--- src/rtl/seg7_marquee_controller.sv ---
// rtl/seg7_marquee_controller.sv - N-digit multiplexed 7-segment driver with message buffer, marquee and blink
module seg7_marquee_controller #(
    parameter int NUM_DIGITS     = 8,
    parameter int BUF_DEPTH      = 32,
    parameter int SCROLL_DIV     = 125,
    parameter int BLINK_DIV      = 250,
    parameter bit SEG_ACTIVE_LOW = 1'b0,
    parameter bit DIG_ACTIVE_LOW = 1'b0
) (
    input  logic                               clk_500hz,
    input  logic                               rst,
    input  logic [7:0]                         char_in,
    input  logic                               char_valid,
    input  logic                               backspace,
    input  logic                               clear,
    input  logic                               scroll_en,
    input  logic                               blink_en,
    output logic [7:0]                         seg,
    output logic [NUM_DIGITS-1:0]              digit_sel,
    output logic [$clog2(BUF_DEPTH+1)-1:0]     char_count,
    output logic                               buf_full
);

    localparam int CW  = $clog2(BUF_DEPTH + 1);
    localparam int PW  = CW + 1;
    localparam int AW  = (BUF_DEPTH > 1) ? $clog2(BUF_DEPTH) : 1;
    localparam int SW  = $clog2(NUM_DIGITS);
    localparam int SCW = (SCROLL_DIV > 1) ? $clog2(SCROLL_DIV) : 1;
    localparam int BCW = (BLINK_DIV > 1) ? $clog2(BLINK_DIV) : 1;

    localparam logic [7:0]            SEG_OFF = SEG_ACTIVE_LOW ? 8'hFF : 8'h00;
    localparam logic [NUM_DIGITS-1:0] DIG_OFF = {NUM_DIGITS{DIG_ACTIVE_LOW}};

    logic [7:0]      msg [BUF_DEPTH];
    logic [PW-1:0]   offset;
    logic [SW-1:0]   scan_idx;
    logic [SCW-1:0]  scroll_cnt;
    logic [BCW-1:0]  blink_cnt;
    logic            blink_on;

    logic [PW-1:0]   cnt_ext, len, step_len, pos_sum, pos;
    logic            marquee, bs_ok, wr_ok, scroll_wrap, show;
    logic [7:0]      ch, glyph;
    logic [NUM_DIGITS-1:0] onehot;

    function automatic logic [7:0] font(input logic [7:0] c);
        logic [7:0] u;
        u = (c >= "a" && c <= "z") ? c - 8'd32 : c;
        case (u)
            "A": font = 8'h77;  "B": font = 8'h7C;  "C": font = 8'h39;  "D": font = 8'h5E;
            "E": font = 8'h79;  "F": font = 8'h71;  "G": font = 8'h3D;  "H": font = 8'h76;
            "I": font = 8'h06;  "J": font = 8'h1E;  "K": font = 8'h75;  "L": font = 8'h38;
            "M": font = 8'h15;  "N": font = 8'h54;  "O": font = 8'h3F;  "P": font = 8'h73;
            "Q": font = 8'h67;  "R": font = 8'h50;  "S": font = 8'h6D;  "T": font = 8'h78;
            "U": font = 8'h3E;  "V": font = 8'h1C;  "W": font = 8'h2A;  "X": font = 8'h76;
            "Y": font = 8'h6E;  "Z": font = 8'h5B;
            "0": font = 8'h3F;  "1": font = 8'h06;  "2": font = 8'h5B;  "3": font = 8'h4F;
            "4": font = 8'h66;  "5": font = 8'h6D;  "6": font = 8'h7D;  "7": font = 8'h07;
            "8": font = 8'h7F;  "9": font = 8'h6F;
            "-": font = 8'h40;  ".": font = 8'h80;
            default: font = 8'h00;
        endcase
    endfunction

    always_comb begin
        cnt_ext     = {1'b0, char_count};
        len         = cnt_ext + 1'b1;
        buf_full    = (char_count == CW'(BUF_DEPTH));
        marquee     = scroll_en && (char_count > CW'(NUM_DIGITS));
        bs_ok       = !clear && backspace && (char_count != '0);
        wr_ok       = !clear && !backspace && char_valid && !buf_full;
        // A backspace shrinks the ring this cycle, so offset stepping must respect the new length
        step_len    = bs_ok ? cnt_ext : len;
        scroll_wrap = (scroll_cnt == SCW'(SCROLL_DIV - 1));
        // offset < L and scan_idx < C < L, so one conditional subtraction yields the modulo
        pos_sum     = offset + PW'(scan_idx);
        pos         = marquee ? ((pos_sum >= len) ? pos_sum - len : pos_sum) : PW'(scan_idx);
        show        = (pos < cnt_ext);
        ch          = show ? msg[pos[AW-1:0]] : 8'h20;
        glyph       = font(ch);
        onehot      = {{(NUM_DIGITS-1){1'b0}}, 1'b1} << scan_idx;
    end

    always_ff @(posedge clk_500hz) begin
        if (wr_ok)
            msg[char_count[AW-1:0]] <= char_in;
    end

    always_ff @(posedge clk_500hz or posedge rst) begin
        if (rst) begin
            char_count <= '0;
            offset     <= '0;
            scroll_cnt <= '0;
            scan_idx   <= '0;
            blink_cnt  <= '0;
            blink_on   <= 1'b1;
            seg        <= SEG_OFF;
            digit_sel  <= DIG_OFF;
        end else begin
            scan_idx <= (scan_idx == SW'(NUM_DIGITS - 1)) ? '0 : scan_idx + 1'b1;

            if (clear)
                char_count <= '0;
            else if (bs_ok)
                char_count <= char_count - 1'b1;
            else if (wr_ok)
                char_count <= char_count + 1'b1;

            if (clear || !marquee) begin
                offset     <= '0;
                scroll_cnt <= '0;
            end else begin
                scroll_cnt <= scroll_wrap ? '0 : scroll_cnt + 1'b1;
                if (bs_ok && offset >= step_len)
                    offset <= '0;
                else if (scroll_wrap)
                    offset <= (offset + 1'b1 >= step_len) ? '0 : offset + 1'b1;
            end

            if (!blink_en) begin
                blink_cnt <= '0;
                blink_on  <= 1'b1;
            end else if (blink_cnt == BCW'(BLINK_DIV - 1)) begin
                blink_cnt <= '0;
                blink_on  <= !blink_on;
            end else begin
                blink_cnt <= blink_cnt + 1'b1;
            end

            seg       <= blink_on ? (glyph ^ SEG_OFF) : SEG_OFF;
            digit_sel <= blink_on ? (onehot ^ DIG_OFF) : DIG_OFF;
        end
    end

endmodule

--- config.mk ---
export PLATFORM = asap7
export DESIGN_NAME = seg7_marquee_controller
export DESIGN_NICKNAME = d
export VERILOG_FILES = /design/src/rtl/seg7_marquee_controller.sv
export SDC_FILE = /design/constraint.sdc
export NUM_CORES = 1
export LEC_CHECK = 0
export BUFFER_PORTS_ARGS = -buffer_cell BUFx2_ASAP7_75t_R
export CAP_MARGIN = 20
export CORE_UTILIZATION = 55
export CORNER = BC
export DETAILED_ROUTE_END_ITERATION = 16
export PLACE_DENSITY = 0.74
export SYNTH_ARGS = -nofsm -noshare
export SYNTH_HDL_FRONTEND = slang
export SYNTH_SLANG_ARGS = --single-unit
export TNS_END_PERCENT = 5
--- constraint.sdc ---
# times in ps, capacitances in fF
create_clock -name clk_500hz -period 660 [get_ports clk_500hz]
set_input_delay 33 -clock clk_500hz [delete_from_list [all_inputs] [get_ports clk_500hz]]
set_output_delay 33 -clock clk_500hz [all_outputs]
set_load 5 [all_outputs]
==> metrics.sh, run 1 <==
AVGSYNTHCELLAREA_UM2=0.130
TIMING.SETUP.TNS_PS=0
ASYNCSETRESETFLOPFRACSYNTH_PCT=15.5
GRT_USAGE_PCT=11.8
WORST_SLEW_MARGIN_REL_PCT=58.5
WORST_SETUP_HOLD_PATH_CLK_SLEW_PS=12
TIMING_WORST_SLEW_PIN_VALUE_PS=133
OUTCOME='complete, no violations'
FINAL_LAYOUT_SIZE_SUFFIX_GT1_SHARE_PCT=37.3
ANTENNA_LEFT=0
AVGVIACOUNTPERCELL=8.29
LAYOUT.FILLER_CELLS=2221
CLOCKROOTBUFFER='BUFx4'
SYNTH_FLOP_CELL='DFFHQNx1'
NUMCTSBUFFERS=38
VIAS=17200
CTSHTREEMAXLEVEL=2
CRITICAL_R2R_CAPTURE='seg[4]'
CTS.SINK_COUNT=303
LAYOUT.CELLS.NON_FILLER=2074
CLOCK_TREE.BUFFER_DEPTH=3
PLACE_WS_PS=37.5
CRITICAL_PATH_ARRIVAL_PS=700
DRV_SLEW=0
DOMINANT_COMBINATIONAL_CELL_FAMILY_BY_AREA_AFTER_SYNTHESIS='compound AO/OA/AOI/OAI gates'
SYNTH_XOR_AREA_SHARE_PCT=1.89
AREA_TAKEN_BY_MULTI_INPUT_LOGIC_GATES_UM2=137
GRT_SETUP_UNREPAIRED='false'
MIN_DELAY_WORST_ENDPOINT='msg[21][2]'
P_LEAK_uW=0.171
CRITICAL_PATH_PEAK_FANOUT=28
MIN-DELAY-START='char_in[2]'
DIEAREA_UM2=537
FINISH.NET_COUNT=1911
SYNTH_SIMPLE_GATE_AREA_SHARE_PCT=26.1
DIE_H_UM=23.2
MAX_CAP_VIOLATIONS=0
PERIOD_UTILISATION_LAYOUT_PCT=97.1
SYNTH.DISTINCT_CELLS=46
ROWS=78
HOLD_CLASS='in2reg'
SYNTH-ADDER-AREA-SHARE_PCT=0.999
SETUP_VIOL=0
CLOCK_LATENCY_PS=75
R2R_SETUP_SLACK_PS=19
RR_STARTPOINT='scan_idx[0]'
STARTPOINT_TYPE='flip-flop'
R2R.WORST_PATH.CELLS=22
SETUP.WORST_PATH.CLASS='reg2reg'
ANTENNADIODECOUNT=0
MAXCLOCKFREQUENCY_MHz=1560
POWER-PER-CELL-AREA_mW_PER_MM2=10800
HOLD_DEPTH=2
SYN-CELL-AREA_UM2=247
DETAILEDROUTE.FIRSTITERATIONVIOLATIONS=410
YS.WARNINGS.COUNT=1
DIE_W_UM=23.2
PLACEDCELLCOUNT=1997
CRITPATHCAPTURETYPE='flip-flop'
DESIGN.CORE.AREA_UM2=445
FIN_WS_PS=19.2
CTS_TREE='done'
DR.PASS1.ITERS=4
ROUTE.DETAILED.DRC=0
CTS_SETUP_BUFFERS=0
FINALCLOCKSKEW_PS=5.32
GPL.FINAL_WEIGHTED_CONGESTION=0.601
FINALWORSTPATHREQUIREDPERIOD_PS=641
GLOBALROUTEOVERFLOWTOTAL=0
DETAIL_ROUTE.WL_PER_CELL_UM=2.55
WORST_EP_REQUIRED_TIME_PS=719
GRT_PASS1_VIAS=15200
DETAIL_ROUTE.WIRELENGTH_UM=5300
DP_HPWL_UM=3500
IO_PINS=38
POWER.IR.VDD_WORST_V=0.00428
FINAL-SEQ-AREA_UM2=92.5
SYNTHESIS.INSTANCES=1900
INITIAL_UTILIZATION_PCT=55.5
FINAL_HOLD_VIOL_COUNT=0
SYNTHESIZED_AREA_FRACTION_OCCUPIED_BY_AO_OA_AOI_AND_OAI_CELLS_PCT=26.4
PROPORTION_OF_SYNTHESIZED_CHIP_AREA_IN_SEQUENTIAL_CELLS_PCT=37.5
GRT_MAX_DEGREE=53
LAYOUT-AREA-OVERHEAD-VS-SYNTH_PCT=3.51
YS_SEQ_ELEMENTS=303
POST_CTS_RESIZE_COUNT=0
PORT-BUFFER-COUNT=37
POST_CTS_HOLD_BUFFER_COUNT=10
P_TOTAL_uW=2750
GRT_PASS1_WL_UM=8150
==> state kept, by name (all words and copies together), names as in the netlist <==
name	count
blink_cnt	8
blink_on	1
char_count	6
digit_sel	8
msg	256
offset	6
scan_idx	3
scroll_cnt	7
seg	8
==> cell usage after synthesis (2+ instances only) <==
library cell,number,share of area (%)
NOR3x1,4,0.26
AOI21x1,7,0.33
BUFx2,144,4.3
XNOR2x2,22,1.4
AND2x2,124,4.4
AO31x2,4,0.38
FAx1,5,0.41
OA31x2,3,0.27
AOI22x1,31,1.8
OR4x1,19,0.79
BUFx3,16,0.57
AND3x1,65,2.3
DFFHQNx1,256,30
OA22x2,11,0.65
OR5x1,3,0.14
NAND3x1,3,0.20
AOI221x1,9,0.74
NAND2x1,320,11
MAJx2,11,0.59
OA222x2,3,0.21
OAI21x1,12,0.57
INVx1,92,1.6
AND4x1,8,0.33
DFFASRHQNx1,47,7.2
AO211x2,3,0.28
NOR2x1,43,1.5
OA211x2,48,2.3
AO21x1,69,2.4
OA21x2,290,12
OR2x2,42,1.5
OR3x1,88,3.1
AND5x1,2,0.095
AOI211x1,7,0.50
AO221x1,41,2.4
AO33x2,5,0.30
XOR2x2,6,0.39
AO32x1,6,0.28
AO22x1,15,0.80
BUFx6f,9,0.53
==> power by group <==
group / internal [µW] / leakage, µW / switching (µW)
Clock: 325 / 0.00737 / 253
Sequential: 816 / 0.0380 / 74.6
Combinational: 601 / 0.126 / 680
==> how the worst max path moves through the flow <==
stage	start	endpoint	slack, ps	depth (start not counted)
after global routing	offset[0]	seg[4]	3	22
final	scan_idx[0]	seg[4]	19	22
after floorplan	offset[0]	seg[5]	63	21
after CTS	scan_idx[0]	seg[4]	30	22
after global placement	scan_idx[0]	seg[4]	41	22
after detailed placement	scan_idx[0]	seg[4]	38	22
==> cells by family after synthesis <==
family | count (synthesis)
buffers and inverters | 262
adder cells (fa/ha/maj) | 16
other | 1
AND/OR/NAND/NOR | 722
flip-flops | 303
XOR/XNOR | 29
AO/OA/AOI/OAI | 567
==> through the flow <==
| stage | utilization, % | cell area, µm² | hold slack, ps |
|---|---|---|---|
| 2_1_floorplan | - | 249 | 28.0 |
| 3_3_place_gp | 55.2 | 245 | 43.8 |
| 3_5_place_dp | 55.2 | 245 | 44.0 |
| 4_1_cts | 57.4 | 255 | 5.64 |
| 5_1_grt | 57.4 | 255 | 3.19 |
| 6_report | 57.4 | 255 | 6.56 |
==> critical path, stage by stage, from the launching register on <==
cell and delay [ps]:
DFFASRHQNx1 42, OR2x2 21, FAx1 29, INVx1 17, FAx1 21, INVx1 15
FAx1 43, INVx1 18, NAND2x1 14, AOI22x1 12, AO22x1 32, OR4x1 28
AO32x2 33, BUFx6f 23, OA211x2 33, AO221x1 21, AO33x2 32, AO211x2 32
AND2x2 32, OR4x1 32, AOI21x1 25, AND5x1 34, AO21x2 13
==> layer usage <==
metal  global-route usage [%]  vias to the layer above  wire, µm
M1                          -                     6454         -
M2                       28.3                     9502      1970
M3                       24.0                     1119      2600
M4                       2.48                      127       595
M5                       2.59                        0       135
M6                          0                        0         0
M7                          0                        -         0
==> layout by cell type, fill, tap and decap left out, types with 31 or more instances in the layout <==
| master | n |
|---|---|
| OA21x2 | 290 |
| DFFASRHQNx1 | 47 |
| AO221x1 | 41 |
| AO21x1 | 69 |
| OR3x1 | 88 |
| AND2x2 | 124 |
| DFFHQNx1 | 256 |
| NAND2x1 | 320 |
| AND3x1 | 65 |
| INVx1 | 94 |
| NOR2x1 | 43 |
| OR2x2 | 42 |
| TIEHIx1 | 47 |
| OA211x2 | 48 |
| BUFx8 | 36 |
| AOI22x1 | 31 |
| BUFx2 | 62 |
==> final cells by class <==
type,count,area share (%)
tie cells,47,0.805
clock buffers,63,3.45
inverters,92,1.58
multi-input cells,1334,53.5
clock inverters,4,0.0914
repair buffers,75,2.55
well taps,156,1.78
flip-flops and latches,303,36.2
No activity file was read; power rests on OpenSTA's default activity.
==> run 2: changes to the inputs <==
Settings changed: BUFFER_PORTS_ARGS -buffer_cell BUFx2_ASAP7_75t_R to not set, CORE_ASPECT_RATIO set to 0.75, DONT_BUFFER_PORTS set to 1, PLACE_DENSITY 0.74 to 0.73, SLEW_MARGIN set to 20.
==> run 2 against run 1 <==
Net effect: total power decreased by 3.5%; sequential share of layout area increased by 0.76 points; fmax increased by 0.54%; design area decreased by 2.0%; utilization decreased by 0.78 points; setup slack improved by 3.5 ps; routed wire length increased by 2.0%; clock skew increased by 1.3 ps; worst hold slack got worse by 1.6 ps; largest power group unchanged; highest routed layer is now M6.
==> metrics.sh, run 2 (synthesis gave the netlist of run 1 again) <==
DIEAREA_UM2=538  # +0.17%
P_LEAK_uW=0.168  # -1.7%
CRITICAL_PATH_PEAK_FANOUT=37  # +32%
FINISH.NET_COUNT=1869  # -2.2%
DETAIL_ROUTE.WL_PER_CELL_UM=2.71  # +6.2%
OUTCOME='complete, no violations'
CLOCK_LATENCY_PS=68  # -7 ps
MAX_CAP_VIOLATIONS=0  # unchanged
M3_LENGTH_UM=2360  # -9.2%
PWR-SHARE-CLK_PCT=18.2  # -2.8 points
WORST_SETUP_HOLD_PATH_CLK_SLEW_PS=15  # +4 ps
HOLD_CLASS='in2async'
GRT_PASS1_VIAS=14500  # -4.9%
SETUP_VIOL=0  # unchanged
LAYOUT.CELLS.MOST_COMMON='NAND2x1'
CLOCK_TREE.BUFFER_DEPTH=3  # unchanged
GLOBALROUTEOVERFLOWTOTAL=0  # unchanged
TIMING.SETUP.TNS_PS=0  # unchanged
DRV_SLEW=0  # unchanged
SHARE_COMB_OF_TOTAL_POWER_PCT=48.4  # +1.8 points
ROUTE.DETAILED.DRC=0  # unchanged
ANTENNADIODECOUNT=0  # unchanged
ROUTE.LAYER.M2.WL_UM=2190  # +11%
VIAS=17300  # +0.64%
WORST_EP_REQUIRED_TIME_PS=711  # -8 ps
AVGVIACOUNTPERCELL=8.70  # +4.8%
DETAIL_ROUTE.WIRELENGTH_UM=5400  # +2.0%
DP_HPWL_UM=3580  # +2.4%
FINAL-SEQ-AREA_UM2=92.5  # unchanged
R2R_SETUP_SLACK_PS=23  # +3 ps
GPL.FINAL_WEIGHTED_CONGESTION=0.605  # +0.68%
CTSHTREEMAXLEVEL=1  # -1
SETUP.WORST_PATH.CLASS='reg2reg'
DIE_H_UM=20.3  # -12%
GRT_PASS1_WL_UM=8140  # -0.15%
LAYOUT.CELLS.NON_FILLER=1991  # -4.0%
PORT-BUFFER-COUNT=0  # -100%
WORST_SLEW_MARGIN_REL_PCT=59.8  # +1.3 points
FINAL_HOLD_VIOL_COUNT=0  # unchanged
LAYOUT-AREA-OVERHEAD-VS-SYNTH_PCT=1.39
POST_CTS_RESIZE_COUNT=0  # unchanged
POWER-PER-CELL-AREA_mW_PER_MM2=10600  # -1.5%
P_TOTAL_uW=2650  # -3.5%
SW_RATIO_PCT=37.5  # +0.87 points
SEQUENTIALPOWERSHARE_PCT=33.4  # +1.0 points
FINALWORSTPATHREQUIREDPERIOD_PS=637  # -3.46 ps
FINAL_CELL_AREA_UM2=250  # -2.0%
CTS.SINK_COUNT=303  # unchanged
NUMCTSBUFFERS=16  # -58%
GRT_SETUP_UNREPAIRED='false'
ANTENNA_LEFT=0  # unchanged
ROWS=67  # -14%
IO_PINS=38  # unchanged
CRITPATHCAPTURETYPE='flip-flop'
DIE_W_UM=26.5  # +14%
CRITICAL_PATH_ARRIVAL_PS=688  # -11 ps
CTS_TREE='done'
DETAILEDROUTE.FIRSTITERATIONVIOLATIONS=528  # +29%
MAXCLOCKFREQUENCY_MHz=1570  # +0.54%
GRT_USAGE_PCT=11.7  # -0.041 points
PERIOD_UTILISATION_LAYOUT_PCT=96.6  # -0.52 points
POWER.IR.VDD_WORST_V=0.00428  # about the same
DR.PASS1.ITERS=4  # unchanged
FINALCLOCKSKEW_PS=6.63  # +1.30 ps
LAYOUT_COMMON_CELLS='NAND2x1, OA21x2, DFFHQNx1'
INITIAL_UTILIZATION_PCT=55.9  # +0.39 points
TIMING_WORST_SLEW_PIN_VALUE_PS=129  # -4.03 ps
LAYOUT.FILLER_CELLS=2168  # -2.4%
CLOCKROOTBUFFER='BUFx8'
DESIGN.CORE.AREA_UM2=442  # -0.70%
INTPOWER_uW=1660  # -4.8%
FINAL_LAYOUT_SIZE_SUFFIX_GT1_SHARE_PCT=35.3  # -2.0 points
M4_LENGTH_UM=737  # +24%
STARTPOINT_TYPE='flip-flop'
LARGEST_REGISTER_FFS=256  # unchanged
PLACEDCELLCOUNT=1943  # -2.7%
AREA_TAKEN_BY_MULTI_INPUT_LOGIC_GATES_UM2=137  # unchanged
GRT_MAX_DEGREE=53  # unchanged
PLACE_AREA_UM2=242  # -1.3%
POWER_SWITCHING_uW=996  # -1.2%
run 2: worst paths after layout:
check | from | to | cells past startpoint
setup / recovery | offset[0] | seg[4] | 23
hold / removal | rst | blink_cnt[2] | 4
setup reg to reg | offset[0] | seg[4] | 23
hold reg to reg | msg[1][3] | msg[1][3] | 2
max in group asynchronous | rst | blink_on | 4
min in group clk_500hz | blink_en | blink_cnt[1] | 4
run 2: final cells by class:
cell class,count,share of cell area (%)
Clock buffer,21,2.25
Clock inverter,5,0.140
Inverter,92,1.61
Multi-Input combinational cell,1334,54.6
Sequential cell,303,37.0
Tap cell,134,1.56
Tie cell,47,0.822
Timing Repair Buffer,55,2.00
run 2: layer usage:
layer	vias up	GRT usage [%]	part of all wire, %
M1	6352	-	-
M2	9566	31.1	40
M3	1273	21.4	44
M4	117	3.44	14
M5	4	1.67	2.1
M6	0	0	0.093
M7	-	0	0
run 2: critical path, stage by stage (launching register included):
cell	delay, ps
DFFASRHQNx1	44
OR2x2	21
FAx1	29
INVx1	18
FAx1	20
INVx1	15
FAx1	18
BUFx3	21
AND4x1	22
OR5x1	20
AND3x1	31
AO31x2	20
AO32x2	27
BUFx6f	20
BUFx3	30
AOI22x1	10
AO221x1	24
AO33x2	35
AO211x2	32
AND2x2	30
OR4x1	32
AOI21x1	25
AND5x1	34
AO21x2	13
run 2: per-stage QoR:
step                      utilization (%)  hold slack (ps)  worst slack (ps)
after floorplan                         -             28.0              62.8
final                                56.6             4.98              22.7
after global routing                 56.6             1.77              13.3
after CTS                            56.6             2.22              28.2
after detailed placement             54.9             28.9              34.3
after global placement               54.9             28.7              42.9
run 2: power by group through the flow:
| stage | combinational, µW | sequential, µW | clock (µW) |
|---|---|---|---|
| 3_3_place_gp | 1230 | 910 | 0 |
| 6_report | 1280 | 887 | 483 |
| 5_1_grt | 1330 | 891 | 503 |
| 3_5_place_dp | 1240 | 910 | 0 |
| 2_1_floorplan | 1150 | 899 | 0 |
| 4_1_cts | 1260 | 888 | 485 |
run 2: what timing repair did:
| action | in CTS | in global routing |
|---|---|---|
| endpoints found under the hold margin | 320 | 0 |
| hold buffers | 19 | 0 |
| setup buffers | 0 | 3 |
| setup endpoints to repair | 0 | 1 |
